## config.mk

```make
export PLATFORM = asap7
export DESIGN_NAME = fact_engine
export DESIGN_NICKNAME = d
export VERILOG_FILES = /design/src/rtl/fact_pkg.sv /design/src/rtl/fact_mul_step.sv /design/src/rtl/fact_engine.sv
export SDC_FILE = /design/constraint.sdc
export NUM_CORES = 1
export LEC_CHECK = 0
export BUFFER_PORTS_ARGS = -buffer_cell BUFx3_ASAP7_75t_R
export CORE_ASPECT_RATIO = 2
export CORE_MARGIN = 3
export CORE_UTILIZATION = 30
export CORNER = TC
export DETAILED_ROUTE_END_ITERATION = 6
export PLACE_DENSITY_LB_ADDON = 0.08
export RECOVER_POWER = 25
export SKIP_LAST_GASP = 1
export SYNTH_ARGS = -nofsm -noshare
export SYNTH_HDL_FRONTEND = slang
export SYNTH_HIERARCHICAL = 1
export SYNTH_MINIMUM_KEEP_SIZE = 0
export SYNTH_SLANG_ARGS = --single-unit
```

## constraint.sdc

```tcl
# times in ps, capacitances in fF
create_clock -name clk1 -period 1359 [get_ports clk1]
set_input_delay 271.8 -clock clk1 [delete_from_list [all_inputs] [get_ports clk1]]
set_output_delay 271.8 -clock clk1 [all_outputs]
set_load 5 [all_outputs]
```

## src/rtl/fact_pkg.sv

```systemverilog
// Shared types for the factorial engine.
// Holds the FSM state encoding used by fact_engine.
package fact_pkg;

    typedef enum logic [1:0] {
        S_IDLE = 2'd0,
        S_MULT = 2'd1,
        S_DONE = 2'd2
    } state_t;

endpackage

```

## src/rtl/fact_mul_step.sv

```systemverilog
// One combinational multiply step of the factorial loop.
// Ports: acc (WIDTH), cnt (N_WIDTH) in; product (low WIDTH bits)
// and ovf_step (upper N_WIDTH bits of full product nonzero) out.
module fact_mul_step #(
    parameter int WIDTH   = 32,
    parameter int N_WIDTH = 8
) (
    input  logic [WIDTH-1:0]   acc,
    input  logic [N_WIDTH-1:0] cnt,
    output logic [WIDTH-1:0]   product,
    output logic               ovf_step
);

    localparam int FW = WIDTH + N_WIDTH;

    logic [FW-1:0] a_ext;
    logic [FW-1:0] c_ext;
    logic [FW-1:0] full;

    // Widen both operands first so the product is never truncated.
    assign a_ext = {{N_WIDTH{1'b0}}, acc};
    assign c_ext = {{WIDTH{1'b0}}, cnt};
    assign full  = a_ext * c_ext;

    assign product  = full[WIDTH-1:0];
    assign ovf_step = |full[FW-1:WIDTH];

endmodule

```

## src/rtl/fact_engine.sv

```systemverilog
// Iterative n! engine with start/result handshakes.
// Ports: clk1, reset (sync, active-high); start, n, start_ready;
// result, overflow, result_valid, result_ready.
module fact_engine
    import fact_pkg::*;
#(
    parameter int WIDTH    = 32,
    parameter int N_WIDTH  = 8,
    parameter int SATURATE = 0
) (
    input  logic               clk1,
    input  logic               reset,
    input  logic               start,
    input  logic [N_WIDTH-1:0] n,
    output logic               start_ready,
    output logic [WIDTH-1:0]   result,
    output logic               overflow,
    output logic               result_valid,
    input  logic               result_ready
);

    state_t state;
    state_t state_nx;

    logic [WIDTH-1:0]   acc;
    logic [WIDTH-1:0]   acc_nx;
    logic [N_WIDTH-1:0] cnt;
    logic [N_WIDTH-1:0] cnt_nx;
    logic               ovf;
    logic               ovf_nx;

    logic [WIDTH-1:0]   product;
    logic               ovf_step;

    fact_mul_step #(
        .WIDTH   (WIDTH),
        .N_WIDTH (N_WIDTH)
    ) u_step (
        .acc      (acc),
        .cnt      (cnt),
        .product  (product),
        .ovf_step (ovf_step)
    );

    always_ff @(posedge clk1) begin
        if (reset) begin
            state <= S_IDLE;
            acc   <= '0;
            cnt   <= '0;
            ovf   <= 1'b0;
        end else begin
            state <= state_nx;
            acc   <= acc_nx;
            cnt   <= cnt_nx;
            ovf   <= ovf_nx;
        end
    end

    always_comb begin
        state_nx     = state;
        acc_nx       = acc;
        cnt_nx       = cnt;
        ovf_nx       = ovf;
        start_ready  = 1'b0;
        result_valid = 1'b0;
        unique case (state)
            S_IDLE: begin
                start_ready = 1'b1;
                if (start) begin
                    acc_nx   = WIDTH'(1);
                    cnt_nx   = n;
                    ovf_nx   = 1'b0;
                    state_nx = S_MULT;
                end
            end
            S_MULT: begin
                // cnt of 0 or 1 contributes nothing.
                if (cnt <= N_WIDTH'(1)) begin
                    state_nx = S_DONE;
                end else if (SATURATE != 0 && ovf_step) begin
                    acc_nx   = '1;
                    ovf_nx   = 1'b1;
                    state_nx = S_DONE;
                end else begin
                    acc_nx = product;
                    cnt_nx = cnt - N_WIDTH'(1);
                    ovf_nx = ovf | ovf_step;
                end
            end
            S_DONE: begin
                result_valid = 1'b1;
                if (result_ready) begin
                    state_nx = S_IDLE;
                end
            end
            default: begin
                state_nx = S_IDLE;
            end
        endcase
    end

    assign result   = result_valid ? acc : '0;
    assign overflow = result_valid & ovf;

endmodule

```

## asap7_excerpts/config.mk

```make
# From asap7/config.mk (excerpt)
# The design's config.mk overrides what is set with ?=.
export DONT_USE_CELLS          = *x1p*_ASAP7* *xp*_ASAP7*
export DONT_USE_CELLS          += SDF* ICG*
export PLACE_DENSITY ?= 0.60
export MIN_ROUTING_LAYER       ?= M2
export MIN_CLK_ROUTING_LAYER   ?= M4
export MAX_ROUTING_LAYER       ?= M7
```

## asap7_excerpts/tech.lef

```lef
# From asap7/lef/asap7_tech_1x_201209.lef (excerpt)
LAYER M2
  TYPE ROUTING ;
  DIRECTION HORIZONTAL ;
  WIDTH 0.018 ;
  PITCH 0.045 0.036 ;
END M2
LAYER M3
  TYPE ROUTING ;
  DIRECTION VERTICAL ;
  PITCH 0.036 ;
  WIDTH 0.018 ;
END M3
LAYER M4
  TYPE ROUTING ;
  DIRECTION HORIZONTAL ;
  PITCH 0.048 ;
  WIDTH 0.024 ;
END M4
LAYER M5
  TYPE ROUTING ;
  DIRECTION VERTICAL ;
  PITCH 0.048 ;
  WIDTH 0.024 ;
END M5
LAYER M6
  TYPE ROUTING ;
  DIRECTION HORIZONTAL ;
  PITCH 0.064 ;
  WIDTH 0.032 ;
END M6
LAYER M7
  TYPE ROUTING ;
  DIRECTION VERTICAL ;
  PITCH 0.064 ;
  WIDTH 0.032 ;
  TYPE ROUTING ;
  DIRECTION VERTICAL ;
END M7
# From asap7/lef/asap7sc7p5t_28_R_1x_220121a.lef (excerpt)
SITE asap7sc7p5t
  CLASS CORE ;
  SIZE 0.054 BY 0.270 ;
END asap7sc7p5t
```

## asap7_excerpts/setRC.tcl

```tcl
# From asap7/setRC.tcl (excerpt)
# kohm/um and fF/um, for estimates until the routed wires are extracted.
set_layer_rc -layer M2 -resistance 4.62311E-02 -capacitance 1.84542E-01
set_layer_rc -layer M3 -resistance 3.63251E-02 -capacitance 1.53955E-01
set_layer_rc -layer M4 -resistance 2.03083E-02 -capacitance 1.89434E-01
set_layer_rc -layer M5 -resistance 1.93005E-02 -capacitance 1.71593E-01
set_layer_rc -layer M6 -resistance 1.18619E-02 -capacitance 1.76146E-01
set_layer_rc -layer M7 -resistance 1.25311E-02 -capacitance 1.47030E-01
set_wire_rc -signal -resistance 3.23151E-02 -capacitance 1.73323E-01
set_wire_rc -clock -resistance 5.13971E-02 -capacitance 1.44549E-01
```

## asap7_excerpts/cells.lib

```liberty
/* Parts of the Liberty data used for synthesis and timing (excerpt, values as in the source).
   Cells: for some kinds of gate, the type with the most instances after synthesis of the first run.
   It also covers part of the worst setup path after layout of the first run. Some of that path's
   arcs have their delay table, with only the index points near the path's slews and loads. Where
   several tables fit an arc's edges, the slowest sets its delay; tables that set no delay on this
   path are left out. Units and nominal conditions, the same in each file, are given once.
   Everything else is left out. */
/* asap7/lib/NLDM/asap7sc7p5t_INVBUF_RVT_TT_nldm_220122.lib.gz */
library (asap7sc7p5t_INVBUF_RVT_TT_nldm_211120) {
  delay_model : table_lookup;
  capacitive_load_unit (1,ff);
  leakage_power_unit : "1pW";
  time_unit : "1ps";
  voltage_unit : "1V";
  nom_temperature : 25;
  nom_voltage : 0.7;
  operating_conditions (PVT_0P7V_25C) {
    process : 1;
    temperature : 25;
    voltage : 0.7;
  }
  cell (INVx1_ASAP7_75t_R) {
    area : 0.04374;
    leakage_power () {
      value : 51.1588;
    }
    pin (Y) {
      direction : output;
      function : "!A";
    }
    pin (A) {
      direction : input;
      capacitance : 0.619928;
    }
  }
}
/* asap7/lib/NLDM/asap7sc7p5t_OA_RVT_TT_nldm_211120.lib.gz */
library (asap7sc7p5t_OA_RVT_TT_nldm_211120) {
  lu_table_template (delay_template_7x7_x1) {
    variable_1 : input_net_transition;
    variable_2 : total_output_net_capacitance;
  }
  cell (OA21x2_ASAP7_75t_R) {
    area : 0.10206;
    leakage_power () {
      value : 177.822;
    }
    pin (Y) {
      direction : output;
      function : "(A1 * B) + (A2 * B)";
      timing () {
        related_pin : "A2";
        timing_sense : positive_unate;
        timing_type : combinational;
        cell_fall (delay_template_7x7_x1) {
          index_1 ("10, 20, 40");
          index_2 ("2.88, 5.76");
          values ( \
            "28.5773, 34.3032", \
            "31.7266, 37.4671", \
            "37.7652, 43.53" \
          );
        }
      }
    }
    pin (A1) {
      direction : input;
      capacitance : 0.554684;
    }
    pin (A2) {
      direction : input;
      capacitance : 0.584891;
    }
    pin (B) {
      direction : input;
      capacitance : 0.572654;
    }
  }
}
/* asap7/lib/NLDM/asap7sc7p5t_SIMPLE_RVT_TT_nldm_211120.lib.gz */
library (asap7sc7p5t_SIMPLE_RVT_TT_nldm_211120) {
  lu_table_template (delay_template_7x7_x1) {
    variable_1 : input_net_transition;
    variable_2 : total_output_net_capacitance;
  }
  cell (AND2x2_ASAP7_75t_R) {
    area : 0.08748;
    leakage_power () {
      value : 149.786;
    }
    pin (Y) {
      direction : output;
      function : "(A * B)";
    }
    pin (A) {
      direction : input;
      capacitance : 0.483326;
    }
    pin (B) {
      direction : input;
      capacitance : 0.526322;
    }
  }
  cell (AND3x1_ASAP7_75t_R) {
    area : 0.08748;
    pin (Y) {
      direction : output;
      function : "(A * B * C)";
      timing () {
        related_pin : "A";
        timing_sense : positive_unate;
        timing_type : combinational;
        cell_fall (delay_template_7x7_x1) {
          index_1 ("10, 20, 40");
          index_2 ("1.44, 2.88");
          values ( \
            "18.288, 23.1611", \
            "21.6271, 26.5199", \
            "26.3348, 31.3535" \
          );
        }
      }
    }
    pin (A) {
      direction : input;
      capacitance : 0.589755;
    }
    pin (B) {
      direction : input;
      capacitance : 0.553015;
    }
    pin (C) {
      direction : input;
      capacitance : 0.55229;
    }
  }
  cell (FAx1_ASAP7_75t_R) {
    area : 0.20412;
    leakage_power () {
      value : 212.189;
    }
    pin (CON) {
      direction : output;
      function : "(!A * !B) + (!A * !CI) + (!B * !CI)";
    }
    pin (SN) {
      direction : output;
      function : "(A * B * !CI) + (A * !B * CI) + (!A * B * CI) + (!A * !B * !CI)";
      timing () {
        related_pin : "B";
        timing_sense : non_unate;
        timing_type : combinational;
        cell_fall (delay_template_7x7_x1) {
          index_1 ("10, 20, 40");
          index_2 ("0.72, 1.44");
          values ( \
            "38.1933, 51.9429", \
            "41.1513, 55.1038", \
            "47.3629, 61.1132" \
          );
        }
      }
    }
    pin (A) {
      direction : input;
      capacitance : 1.82696;
    }
    pin (B) {
      direction : input;
      capacitance : 1.99671;
    }
    pin (CI) {
      direction : input;
      capacitance : 1.49446;
    }
  }
  cell (OR5x1_ASAP7_75t_R) {
    area : 0.11664;
    pin (Y) {
      direction : output;
      function : "(A) + (B) + (C) + (D) + (E)";
      timing () {
        related_pin : "A";
        timing_sense : positive_unate;
        timing_type : combinational;
        cell_fall (delay_template_7x7_x1) {
          index_1 ("5, 10");
          index_2 ("0.72, 1.44");
          values ( \
            "36.8071, 41.353", \
            "37.5952, 42.1319" \
          );
        }
      }
    }
    pin (A) {
      direction : input;
      capacitance : 0.516661;
    }
    pin (B) {
      direction : input;
      capacitance : 0.469667;
    }
    pin (C) {
      direction : input;
      capacitance : 0.468006;
    }
    pin (D) {
      direction : input;
      capacitance : 0.468636;
    }
    pin (E) {
      direction : input;
      capacitance : 0.505944;
    }
  }
  cell (XNOR2x2_ASAP7_75t_R) {
    area : 0.16038;
    leakage_power () {
      value : 236.537;
    }
    pin (Y) {
      direction : output;
      function : "(A * B) + (!A * !B)";
    }
    pin (A) {
      direction : input;
      capacitance : 0.972655;
    }
    pin (B) {
      direction : input;
      capacitance : 0.940348;
    }
  }
  cell (XOR2x2_ASAP7_75t_R) {
    area : 0.16038;
    pin (Y) {
      direction : output;
      function : "(A * !B) + (!A * B)";
      timing () {
        related_pin : "B";
        timing_sense : positive_unate;
        timing_type : combinational;
        when : "!A";
        cell_fall (delay_template_7x7_x1) {
          index_1 ("10, 20");
          index_2 ("1.44, 2.88");
          values ( \
            "27.651, 31.2675", \
            "30.3008, 33.9203" \
          );
        }
      }
    }
    pin (A) {
      direction : input;
      capacitance : 0.920837;
    }
    pin (B) {
      direction : input;
      capacitance : 0.972031;
    }
  }
}
```

* After elaboration in Yosys (flattened, before gate mapping)
Cells that the tools add are included.
** Cells by class
- Bitwise operators :: 2
- Reduce and logical (&&, ||, !) cells :: 5
- Muxes and demuxes :: 16
- Order comparisons :: 1
- Multiply operators :: 1
- Equality and inequality tests :: 6
- Add/sub/neg operators :: 1
** Operator list (number)
- $mux W32 :: 3
- $pmux W32 S2 :: 1
- $mul A32 B8 Y40 :: 1
- $mux W8 :: 2
- $pmux W8 S2 :: 1
- $le A8 B1 Y1 const B :: 1
- $ne A2 B2 Y1 const B :: 4
- $reduce_or A8 Y1 :: 1
- $sub A8 B1 Y8 const B :: 1
- $mux W2 :: 3
- $pmux W2 S3 :: 1
- $reduce_and A3 Y1 :: 2
- $mux W1 :: 4
- $eq A2 B1 Y1 const B :: 1
- $eq A2 B2 Y1 const B :: 1
- $logic_not A2 Y1 :: 1
- $pmux W1 S2 :: 1
- $reduce_bool A2 Y1 :: 1
- $and A1 B1 Y1 :: 1
- $or A1 B1 Y1 :: 1
** Storage, ports and cells
- Logic and storage cells :: 36
- Register bits after elaboration :: 43

* Depth between registers and ports, before layout
Gate-level depths: netlist of the first run.
- Depth after elaboration :: 5
- Mapped depth :: 24
- Depth with buffers taken out :: 21

* Hierarchy
Netlist of the first run, hierarchy kept.
** By module, submodules not included
- fact_mul_step :: instances 1, sequential area each 0.000 µm², area an instance 120.999 µm², cells each 1155
- fact_engine :: instances 1, sequential area each 12.539 µm², area an instance 34.001 µm², cells each 293

* Worst setup path after synthesis of the first run
No wires, ideal clock.
- Kind :: reg-to-reg
- Start :: reg cnt[2]
- End :: reg ovf
- Path slack :: 529.6 ps
- Cell stages (with the launch flop) :: 22
- Setup time :: 8.6 ps
- Clock period less this slack :: 829.4 ps
- Arrival :: 820.7 ps
- Cell sequence :: DFFHQNx1 > INVx1 > BUFx2 > BUFx2 > AND2x2 > FAx1 > INVx1 > FAx1 > INVx1 > FAx1 > INVx1 > FAx1 > XOR2x2 > NAND3x1 > OA31x2 > OA211x2 > OR5x1 > OR5x1 > OR5x1 > OR5x1 > NAND2x1 > AOI211x1
** Between the ends
- Cells in the longest elaborated chain, start to end :: 5
** RTL lines
- from (decl) :: RTL line fact_engine.sv:27 : logic [N_WIDTH-1:0] cnt;
- from (signal assigned) :: RTL line fact_engine.sv:54 : cnt <= cnt_nx;
- $mul A32 B8 Y40 :: RTL line fact_mul_step.sv:23 : assign full = a_ext * c_ext;
- $reduce_or A8 Y1 :: RTL line fact_mul_step.sv:26 : assign ovf_step = |full[FW-1:WIDTH];
- named net ovf_step :: RTL line fact_engine.sv:33 : logic ovf_step;
- $or A1 B1 Y1 :: RTL line fact_engine.sv:87 : ovf_nx = ovf | ovf_step;
- $mux W1 :: RTL line fact_engine.sv:78 : if (cnt <= N_WIDTH'(1)) begin
- $pmux W1 S2 :: RTL line fact_engine.sv:66 : unique case (state)
- to (signal assigned) :: RTL line fact_engine.sv:55 : ovf <= ovf_nx;
- to (decl) :: RTL line fact_engine.sv:29 : logic ovf;
The timed path passes the listed nets, and every way through them passes these cells. The select of a mux whose other input is x is not followed.
A chain may end at the register's enable or synchronous reset.

* Final worst setup path of the first run
- Start :: reg cnt[6]
- End :: reg ovf
The elaborated chain is that of the path after synthesis.

* Use of the excerpt's cells after synthesis of the first run
** Cells by type
- INVx1 :: number 339, area 14.828 µm²
- AND2x2 :: number 310, area 27.119 µm²
- FAx1 :: number 177, area 36.129 µm²
- AND3x1 :: number 82, area 7.173 µm²
- OA21x2 :: number 75, area 7.654 µm²
- XNOR2x2 :: number 48, area 7.698 µm²
- XOR2x2 :: number 45, area 7.217 µm²
- OR5x1 :: number 4, area 0.467 µm²
- other types (34) :: number 368, area 46.714 µm²
- all cells :: number 1448, area 155.000 µm²

* Worst setup path after layout of the first run, arc by arc
With extracted wires. A load is pins plus wire; the timer also models wire resistance, so a delay can differ from the table's value at that load.
** Start of the path
- Kind :: reg-to-reg
- Clock arrival at the launching flip-flop :: 52.4 ps
** Arcs
- DFFHQNx1 :: arc CLK to QN, edges rise to fall, wire delay to the input 0.0 ps, input slew 19.4 ps, fanout 5, load 4.12 fF, arc delay 68.9 ps
- INVx1 :: arc A to Y, edges fall to rise, wire delay to the input 0.4 ps, input slew 44.7 ps, fanout 32, load 25.28 fF, arc delay 114.7 ps
- AND2x2 :: arc A to Y, edges rise to rise, wire delay to the input 8.9 ps, input slew 240.2 ps, fanout 1, load 1.61 fF, arc delay 44.6 ps
- FAx1 :: arc CI to SN, edges rise to fall, wire delay to the input 0.1 ps, input slew 17.3 ps, fanout 1, load 1.90 fF, arc delay 62.1 ps
- INVx1 :: arc A to Y, edges fall to rise, wire delay to the input 0.4 ps, input slew 60.8 ps, fanout 1, load 2.03 fF, arc delay 28.2 ps
- FAx1 :: arc B to SN, edges rise to fall, wire delay to the input 0.0 ps, input slew 33.4 ps, fanout 1, load 0.79 fF, arc delay 46.5 ps
- INVx1 :: arc A to Y, edges fall to rise, wire delay to the input 0.1 ps, input slew 28.6 ps, fanout 1, load 2.18 fF, arc delay 20.9 ps
- FAx1 :: arc B to SN, edges rise to fall, wire delay to the input 0.2 ps, input slew 26.2 ps, fanout 1, load 0.73 fF, arc delay 43.3 ps
- INVx1 :: arc A to Y, edges fall to rise, wire delay to the input 0.0 ps, input slew 27.0 ps, fanout 1, load 2.07 fF, arc delay 19.9 ps
- FAx1 :: arc B to SN, edges rise to rise, wire delay to the input 0.1 ps, input slew 24.9 ps, fanout 6, load 4.85 fF, arc delay 111.3 ps
- XNOR2x2 :: arc B to Y, edges rise to fall, wire delay to the input 1.0 ps, input slew 148.9 ps, fanout 2, load 1.44 fF, arc delay 54.5 ps
- OR2x2 :: arc B to Y, edges fall to fall, wire delay to the input 0.2 ps, input slew 14.7 ps, fanout 4, load 4.00 fF, arc delay 31.1 ps
- OR4x1 :: arc B to Y, edges fall to fall, wire delay to the input 0.2 ps, input slew 20.5 ps, fanout 1, load 0.73 fF, arc delay 37.7 ps
- OA21x2 :: arc A2 to Y, edges fall to fall, wire delay to the input 0.1 ps, input slew 13.9 ps, fanout 4, load 4.36 fF, arc delay 32.2 ps
- OR4x1 :: arc C to Y, edges fall to fall, wire delay to the input 1.4 ps, input slew 23.0 ps, fanout 1, load 0.78 fF, arc delay 39.9 ps
- AND3x1 :: arc A to Y, edges fall to fall, wire delay to the input 0.1 ps, input slew 14.3 ps, fanout 2, load 2.42 fF, arc delay 22.7 ps
- OA21x2 :: arc A1 to Y, edges fall to fall, wire delay to the input 0.7 ps, input slew 20.5 ps, fanout 1, load 1.26 fF, arc delay 27.3 ps
- XOR2x2 :: arc B to Y, edges fall to fall, wire delay to the input 0.1 ps, input slew 10.7 ps, fanout 1, load 0.69 fF, arc delay 25.9 ps
- OR5x1 :: arc A to Y, edges fall to fall, wire delay to the input 0.1 ps, input slew 9.3 ps, fanout 1, load 0.56 fF, arc delay 36.5 ps
- OR5x1 :: arc B to Y, edges fall to fall, wire delay to the input 0.0 ps, input slew 14.6 ps, fanout 1, load 0.97 fF, arc delay 43.9 ps
- NAND2x1 :: arc A to Y, edges fall to rise, wire delay to the input 0.0 ps, input slew 17.8 ps, fanout 1, load 1.22 fF, arc delay 17.0 ps
- AOI211x1 :: arc A2 to Y, edges rise to fall, wire delay to the input 0.1 ps, input slew 37.1 ps, fanout 1, load 0.68 fF, arc delay 24.0 ps
** At the end point
- Arrival :: 1019.9 ps
- Data required time :: 1407.4 ps
- Path slack :: 387.5 ps

==> impl_metrics.env, run 1 <==
export IMPL_status="complete, no violations"
export IMPL_dp_cells=1678
export IMPL_path_max_fanout=32
export IMPL_synth_area_sq_um=155
export IMPL_initial_core_util=0.303
export IMPL_relSlewSlack=0.231
export IMPL_pwr_share_comb=0.411
export IMPL_ctsHoldBuffers=0
export IMPL_syn_avg_cell_area_sq_um=0.107
export IMPL_wl_per_cell_microns=2.77
export IMPL_die_y_microns=38.1
export IMPL_layout_commonest_cell="INVx1"
export IMPL_synthToLayoutAreaGrowth_pct=5.24
export IMPL_hpwl_microns=3850
export IMPL_final_fill_count=2694
export IMPL_rsz0062_at_grt="no"
export IMPL_setup_violations=0
export IMPL_maxCapViolations=0
export IMPL_synthFlopType="DFFHQNx1"
export IMPL_htreeDepth=2
export IMPL_sequentialPowerShare=0.336
export IMPL_postCtsSetupBuffers=0
export IMPL_finalWorstSetupSlack_ps=387
export IMPL_port_buffers=46
export IMPL_cts_resized=0
export IMPL_finalWirelength_microns=4670
export IMPL_power_per_cell_area_mw_per_mm2=797
export IMPL_clock_fmax_ghz=1.03
export IMPL_tns_ps=0
export IMPL_root_buffer="BUFx8"
export IMPL_fin_crit_sh=0.715
export IMPL_finalHoldViolations=0
export IMPL_path_class="reg -> reg"
export IMPL_nNetsFinal=1638
export IMPL_layout_drive_gt1_share=0.441
export IMPL_fin_skew_ps=5.27
export IMPL_end_kind="flip-flop"
export IMPL_fin_cells=1686
export IMPL_ant_nets=0
export IMPL_ir_drop_uv=525
export IMPL_worstPathRequired_ps=1407
export IMPL_whs_ps=72.0
export IMPL_grt_pass1_wl_microns=6860
export IMPL_arrival_ps=1020
export IMPL_cts_buffers=5
export IMPL_cp_start_kind="flip-flop"
export IMPL_layout_common_cells="INVx1 (339), AND2x2 (310), FAx1 (177)"
export IMPL_grt_total_usage=0.0676
export IMPL_synthDistinctLibCells=42
export IMPL_drc=0
export IMPL_avgViaCountPerCell=6.38
export IMPL_yosys_warnings=33
export IMPL_grt_pass1_vias=11176
export IMPL_dieArea_sq_um=842
export IMPL_dp_slack_ps=395
export IMPL_ys_seq_area_frac=0.0809
export IMPL_synth_nets=1637
export IMPL_switching_share=0.474
export IMPL_overflow=0
export IMPL_layout_min_cycle_time_ps=972
export IMPL_rows=118
export IMPL_tightest_slew_ps=246
export IMPL_vias=10757
export IMPL_clk_pin_slew_ps=20
export IMPL_p_sw_mw=0.0617
export IMPL_clock_latency_ps=56
export IMPL_io_pins=47
export IMPL_grt_max_degree=43
export IMPL_clkPwrFrac=0.253
export IMPL_drt_iter0_markers=122
export IMPL_syn_inst=1448
export IMPL_ys_async_sr_fraction=0
export IMPL_finalPower_mw=0.130
export IMPL_ys_ff_latch=43
export IMPL_die_x_microns=22.1
export IMPL_cts_sinks=43
export IMPL_intPower_mw=0.0682
export IMPL_cts_tree="done"
export IMPL_coreArea_sq_um=511
export IMPL_hold_class="reg -> reg"
export IMPL_leakage_nw=186
export IMPL_gp_routability_congestion=0.583
export IMPL_detail_route_first_pass_iterations=4
export IMPL_drv_slew=0
export IMPL_clock_path_buffers=2
export IMPL_diodes=0
## power by group through the flow
stage	logic (mW)	clock network [mW]	registers [mW]
floorplan	0.0484	0	0.0442
global placement	0.0545	0	0.0453
detailed placement	0.0547	0	0.0453
CTS	0.0548	0.0337	0.0438
global route	0.0563	0.0348	0.0439
finish	0.0534	0.0328	0.0437
## area by class of cell
cell class              count  area, sq um  area share
clock buffers               5        0.875     0.00536
inverters                 339         14.8      0.0909
multi-input cells        1008          123       0.754
flip-flops and latches     43         12.5      0.0769
clock inverters             3        0.539     0.00331
well taps                 236         6.88      0.0422
repair buffers             52         4.42      0.0271
## sequential cells by signal, indices dropped and copies added, names as in the netlist
name   count
acc       32
cnt        8
ovf        1
state      2
## cell usage after synthesis, drive strengths merged (12+ instances only)
library cell,count,area (sq um)
XNOR2,51,8.22
FA,177,36.1
BUF,58,4.51
XOR2,45,7.22
AO21,25,2.19
AND2,312,27.4
OR2,40,3.59
INV,339,14.8
NAND2,34,2.97
OAI21,12,1.40
MAJ,41,5.38
DFFHQN,43,12.5
AND3,82,7.17
OA21,75,7.65
NOR2,23,2.13
OR4,12,1.22
OR3,17,1.49
## per-stage QoR
step / cell area [sq um] / util
after floorplan: 155 / -
after global placement: 162 / 0.317
after detailed placement: 162 / 0.317
after CTS: 163 / 0.320
after global routing: 163 / 0.319
final: 163 / 0.319
## path summary, 6_finish.rpt
path          start  cells past startpoint      to  slack (ps)
min          cnt[6]                      1  cnt[6]          72
max reg2reg  cnt[6]                     21     ovf         387
min reg2reg  cnt[6]                      1  cnt[6]          72
max          cnt[6]                     21     ovf         387
## metal layers
layer | wire length (microns) | global-route usage | vias to the layer above
M7 | 0 | 0 | -
M6 | 0 | 0 | 0
M5 | 125 | 0.0150 | 2
M4 | 132 | 0.00835 | 53
M3 | 3190 | 0.195 | 233
M2 | 1230 | 0.0967 | 6465
M1 | - | - | 4004
## cells by family after synthesis
kind of cell	after synthesis	share of synthesized area
XOR/XNOR	96	0.0996
AND/OR/NAND/NOR	538	0.312
buffers and inverters	397	0.125
adder cells (fa/ha/maj)	218	0.268
flip-flops	43	0.0809
AO/OA/AOI/OAI	156	0.115
## worst max-delay path, stage by stage (launching register included)
cell	delay (ps)
DFFHQNx1	69
INVx1	115
AND2x2	45
FAx1	62
INVx1	28
FAx1	47
INVx1	21
FAx1	43
INVx1	20
FAx1	111
XNOR2x2	55
OR2x2	31
OR4x1	38
OA21x2	32
OR4x1	40
AND3x1	23
OA21x2	27
XOR2x2	26
OR5x1	36
OR5x1	44
NAND2x1	17
AOI211x1	24
Power figures use the tool's default switching activity.
==> run 2, diff against run 1 <==
clock period = 950 ps   (was 1359 ps; I/O delays follow)
==> run 2 against run 1 <==
Clock skew is 1.6 ps lower. Combinational power is 56% higher. Sequential share of layout area is 0.12 points lower. Non-clock buffer count is 25 higher. Critical path depth is 1 higher. First-iteration DRC count is 14% higher. Largest power group unchanged. Critical endpoint unchanged. Final cell count is 1.5% higher. Total power is 54% higher. Core utilization is 0.49 points higher. Sequential power is 42% higher.
==> impl_metrics.env, run 2 (synthesized netlist as in run 1, its figures left out) <==
export IMPL_status="complete, no violations"
export IMPL_nNetsFinal=1663
export IMPL_fin_crit_sh=0.953
export IMPL_die_x_microns=22.1
export IMPL_relSlewSlack=0.0204
export IMPL_pwr_share_comb=0.416
export IMPL_drt_iter0_markers=139
export IMPL_vias=10801
export IMPL_fin_util=0.324
export IMPL_diodes=0
export IMPL_worstPathRequired_ps=1000
export IMPL_setup_violations=0
export IMPL_tightest_slew_ps=313
export IMPL_cp_cell_sequence="INVx1, BUFx6f, AND2x2, FAx1, INVx1, FAx1, INVx1, FAx1, INVx1, FAx1, OA22x2, OR4x1, OA211x2, OA221x2, OA21x2, OA31x2, AND3x1, OR2x2, OR5x1, OR5x1, NAND2x1, AOI211x1"
export IMPL_worstHoldStart="cnt[6]"
export IMPL_ir_drop_uv=1040
export IMPL_initial_core_util=0.303
export IMPL_drc=0
export IMPL_grt_use_m4=0.00743
export IMPL_end_kind="flip-flop"
export IMPL_sequentialPowerShare=0.310
export IMPL_rsz0062_at_grt="no"
export IMPL_finalPower_mw=0.200
export IMPL_cpPeakStageDelay_ps=116
export IMPL_clk_pin_slew_ps=22
export IMPL_critPathTopFamily="adder cells"
export IMPL_top_regs="acc (32), cnt (8), state (2)"
export IMPL_crit_path_start="cnt[3]"
export IMPL_htreeDepth=2
export IMPL_finalWirelength_microns=4510
export IMPL_hpwl_microns=3780
export IMPL_tns_ps=0
export IMPL_avgViaCountPerCell=6.31
export IMPL_hold_class="reg -> reg"
export IMPL_maxCapViolations=0
export IMPL_detail_route_first_pass_iterations=3
export IMPL_finalHoldViolations=0
export IMPL_coreArea_sq_um=511
export IMPL_layout_min_cycle_time_ps=905
export IMPL_gp_routability_congestion=0.571
export IMPL_grt_max_degree=43
export IMPL_path_depth=22
export IMPL_dieArea_sq_um=842
export IMPL_cts_buffers=5
export IMPL_clock_latency_ps=54
export IMPL_path_max_fanout=23
export IMPL_grt_util_m3=0.178
export IMPL_ant_nets=0
export IMPL_grt_m2_usage=0.107
export IMPL_grt_pass1_vias=11223
export IMPL_largest_register_ffs=32
export IMPL_overflow=0
export IMPL_synthToLayoutAreaGrowth_pct=6.85
export IMPL_power_per_cell_area_mw_per_mm2=1210
export IMPL_layout_commonest_cell="INVx1"
export IMPL_intPower_mw=0.112
export IMPL_slowest_stage="FAx1"
export IMPL_grt_busiest_layer="M3"
export IMPL_wl_per_cell_microns=2.63
export IMPL_cts_sinks=43
export IMPL_rows=118
export IMPL_clock_path_buffers=2
export IMPL_grt_total_usage=0.0651
export IMPL_cts_tree="done"
export IMPL_clock_fmax_ghz=1.11
export IMPL_whs_path_depth=1
export IMPL_fin_skew_ps=3.64
export IMPL_switching_share=0.439
export IMPL_drv_slew=0
export IMPL_die_y_microns=38.1
export IMPL_grt_pass1_wl_microns=6720
export IMPL_leakage_nw=191
export IMPL_rr_startpoint="cnt[3]"
export IMPL_ctsHoldBuffers=0
export IMPL_layout_common_cells="INVx1 (338), AND2x2 (310), FAx1 (177)"
export IMPL_top_register="acc"
export IMPL_port_buffers=46
export IMPL_path_buf_inv=5
export IMPL_io_pins=47
export IMPL_path_class="reg -> reg"
export IMPL_cp_start_kind="flip-flop"
export IMPL_rr_worst_depth=22
export IMPL_layout_drive_gt1_share=0.451
export IMPL_clkPwrFrac=0.274
export IMPL_root_buffer="BUFx8"
export IMPL_arrival_ps=955
export IMPL_p_sw_mw=0.0876
==> run 2: worst paths after layout <==
check | end | slack, ps
max | ovf | 45
min | cnt[6] | 73
max reg2reg | ovf | 45
min reg2reg | cnt[6] | 73
==> run 2: routing by layer <==
metal / part of all wire / wire (microns)
M2: 0.30 / 1350
M4: 0.029 / 132
M6: 0 / 0
M5: 0.021 / 94
M3: 0.65 / 2930
M7: 0 / 0
==> run 2: timing repair <==
item                       in CTS  in global routing
setup endpoints to repair       0                  1
gates resized for setup         0                  1
hold endpoints to repair        0                  0
setup buffers                   0                  7
==> run 2: final cells by class <==
class | count | area [sq um]
Sequential cell | 43 | 12.5
Fill cell | 2639 | 345
Timing Repair Buffer | 77 | 6.91
Multi-Input combinational cell | 1008 | 123
Tap cell | 236 | 6.88
Inverter | 339 | 14.8
Clock inverter | 2 | 0.146
Clock buffer | 6 | 1.31
==> run 2: stage by stage <==
step | hold WS (ps) | area, sq um | worst slack [ps] | std cells
2_1_floorplan | 59.2 | 155 | 121 | 1448
3_3_place_gp | 69.5 | 164 | 33.1 | 1696
3_5_place_dp | 70.7 | 164 | 20.3 | 1696
5_1_grt | 74.5 | 166 | 7.85 | 1711
4_1_cts | 72.0 | 165 | 17.7 | 1704
6_report | 72.6 | 166 | 45.0 | 1711
==> run 2: power by group through the flow <==
stage / clock (mW) / combinational [mW] / sequential (mW)
after floorplan: 0 / 0.0692 / 0.0632
after global placement: 0 / 0.0854 / 0.0641
after detailed placement: 0 / 0.0852 / 0.0641
after CTS: 0.0563 / 0.0854 / 0.0618
after global routing: 0.0579 / 0.0877 / 0.0621
final: 0.0547 / 0.0831 / 0.0619
==> run 3, diff against run 2 <==
CELL_PAD_IN_SITES_DETAIL_PLACEMENT = 1   (was not set)
CELL_PAD_IN_SITES_GLOBAL_PLACEMENT = 2   (was not set)
==> run 3 against run 2 <==
Setup slack improved by 4.6 ps. Sequential share of layout area barely moved. Critical endpoint unchanged. Non-clock buffer count decreased by 4. Largest cell class unchanged. Clock skew rose by 0.63 ps. Total power fell by 2.3%.
==> impl_metrics.env, run 3 (synthesized netlist as in run 1, its figures left out) <==
export IMPL_status="complete, no violations"
export IMPL_gp_routability_congestion=0.542
export IMPL_clkPwrFrac=0.245
export IMPL_clock_latency_ps=54
export IMPL_rr_worst_depth=20
export IMPL_relSlewSlack=0.330
export IMPL_tns_ps=0
export IMPL_clock_fmax_ghz=1.11
export IMPL_arrival_ps=948
export IMPL_cts_sinks=43
export IMPL_setup_violations=0
export IMPL_drc=0
export IMPL_clock_path_buffers=2
export IMPL_worstPathRequired_ps=997
export IMPL_avgViaCountPerCell=6.40
export IMPL_m2_length_microns=1610
export IMPL_drv_slew=0
export IMPL_power_per_cell_area_mw_per_mm2=1180
export IMPL_clk_pin_slew_ps=23
export IMPL_dieArea_sq_um=842
export IMPL_r2r_slack_ps=50
export IMPL_grt_max_degree=43
export IMPL_layout_min_cycle_time_ps=900
export IMPL_wl_per_cell_microns=2.78
export IMPL_whs_path_depth=1
export IMPL_overflow=0
export IMPL_hold_class="reg -> reg"
export IMPL_m3_length_microns=2910
export IMPL_top_regs="acc (32), cnt (8), state (2)"
export IMPL_die_y_microns=38.1
export IMPL_finalHoldViolations=0
export IMPL_root_buffer="BUFx8"
export IMPL_rsz0062_at_grt="no"
export IMPL_fin_util=0.323
export IMPL_ctsHoldBuffers=0
export IMPL_final_fill_count=3109
export IMPL_htreeDepth=2
export IMPL_finalWirelength_microns=4740
export IMPL_tightest_slew_ps=214
export IMPL_synthToLayoutAreaGrowth_pct=6.56
export IMPL_ir_drop_uv=892
export IMPL_rows=118
export IMPL_path_max_fanout=17
export IMPL_ant_nets=0
export IMPL_grt_pass1_vias=11295
export IMPL_layout_common_cells="INVx1 (339), AND2x2 (310), FAx1 (177)"
export IMPL_cp_start_kind="flip-flop"
export IMPL_largest_register_ffs=32
export IMPL_cts_resized=0
export IMPL_nNetsFinal=1659
export IMPL_switching_share=0.453
export IMPL_die_x_microns=22.1
export IMPL_sequentialPowerShare=0.314
export IMPL_detail_route_first_pass_iterations=4
export IMPL_top_register="acc"
export IMPL_grt_pass1_wl_microns=6960
export IMPL_diodes=0
export IMPL_m4WireLength_microns=141
export IMPL_cts_buffers=5
export IMPL_maxCapViolations=0
export IMPL_leakage_nw=190
export IMPL_postCtsSetupBuffers=0
export IMPL_cts_tree="done"
export IMPL_grt_total_usage=0.0683
export IMPL_vias=10932
export IMPL_initial_core_util=0.303
export IMPL_layout_drive_gt1_share=0.449
export IMPL_io_pins=47
export IMPL_intPower_mw=0.107
export IMPL_coreArea_sq_um=511
export IMPL_fin_crit_sh=0.948
export IMPL_hpwl_microns=3870
export IMPL_drt_iter0_markers=207
export IMPL_fin_skew_ps=4.27
export IMPL_path_class="reg -> reg"
export IMPL_pwr_share_comb=0.441
export IMPL_p_sw_mw=0.0884
export IMPL_port_buffers=46
export IMPL_finalPower_mw=0.195
export IMPL_layout_commonest_cell="INVx1"
export IMPL_end_kind="flip-flop"
-- run 3: through the flow --
stage | instances | instance area (sq um) | setup slack [ps] | hold WS [ps]
5_1_grt | 1707 | 165 | 1.73 | 76.9
2_1_floorplan | 1448 | 155 | 121 | 59.2
3_5_place_dp | 1699 | 164 | 43.8 | 74.5
3_3_place_gp | 1699 | 164 | 53.2 | 74.5
6_report | 1707 | 165 | 49.6 | 74.5
4_1_cts | 1707 | 165 | 41.7 | 75.3
-- run 3: final timing paths --
check,to,startpoint
worst max-delay path,ovf,cnt[7]
worst min-delay path,cnt[6],cnt[6]
worst max register to register,ovf,cnt[7]
worst min register to register,cnt[6],cnt[6]
-- run 3: worst max-delay path: stages (launching register included) --
cell      delay (ps)
DFFHQNx1          65
INVx1             63
BUFx3             45
AND2x2            25
FAx1              38
INVx1             20
FAx1              42
INVx1             20
FAx1              45
INVx1             21
FAx1             126
XOR2x2            72
NAND3x1           20
OA31x2            31
OA211x2           36
OR5x1             46
OR5x1             46
OR5x1             46
OR5x1             47
NAND2x1           17
AOI211x1          22
-- run 3: final cells by class --
cell class | count | area (sq um) | area share
clock buffer | 6 | 1.08 | 0.00653
clock inverter | 2 | 0.175 | 0.00106
inverter | 339 | 14.8 | 0.0898
multi-input combinational | 1008 | 123 | 0.745
sequential | 43 | 12.5 | 0.0759
tap | 236 | 6.88 | 0.0417
timing repair buffer | 73 | 6.62 | 0.0401
-- run 3: power groups by stage --
stage | sequential (mW) | clock [mW] | combinational (mW)
after floorplan | 0.0632 | 0 | 0.0692
after global placement | 0.0635 | 0 | 0.0888
after detailed placement | 0.0635 | 0 | 0.0885
after CTS | 0.0613 | 0.0496 | 0.0886
after global routing | 0.0615 | 0.0512 | 0.0914
final | 0.0613 | 0.0478 | 0.0861
-- run 3: routing by layer --
metal,GRT usage,share of wire
M2,0.124,0.34
M3,0.176,0.61
M4,0.00872,0.030
M5,0.0123,0.017
M6,0,0
M7,0,0
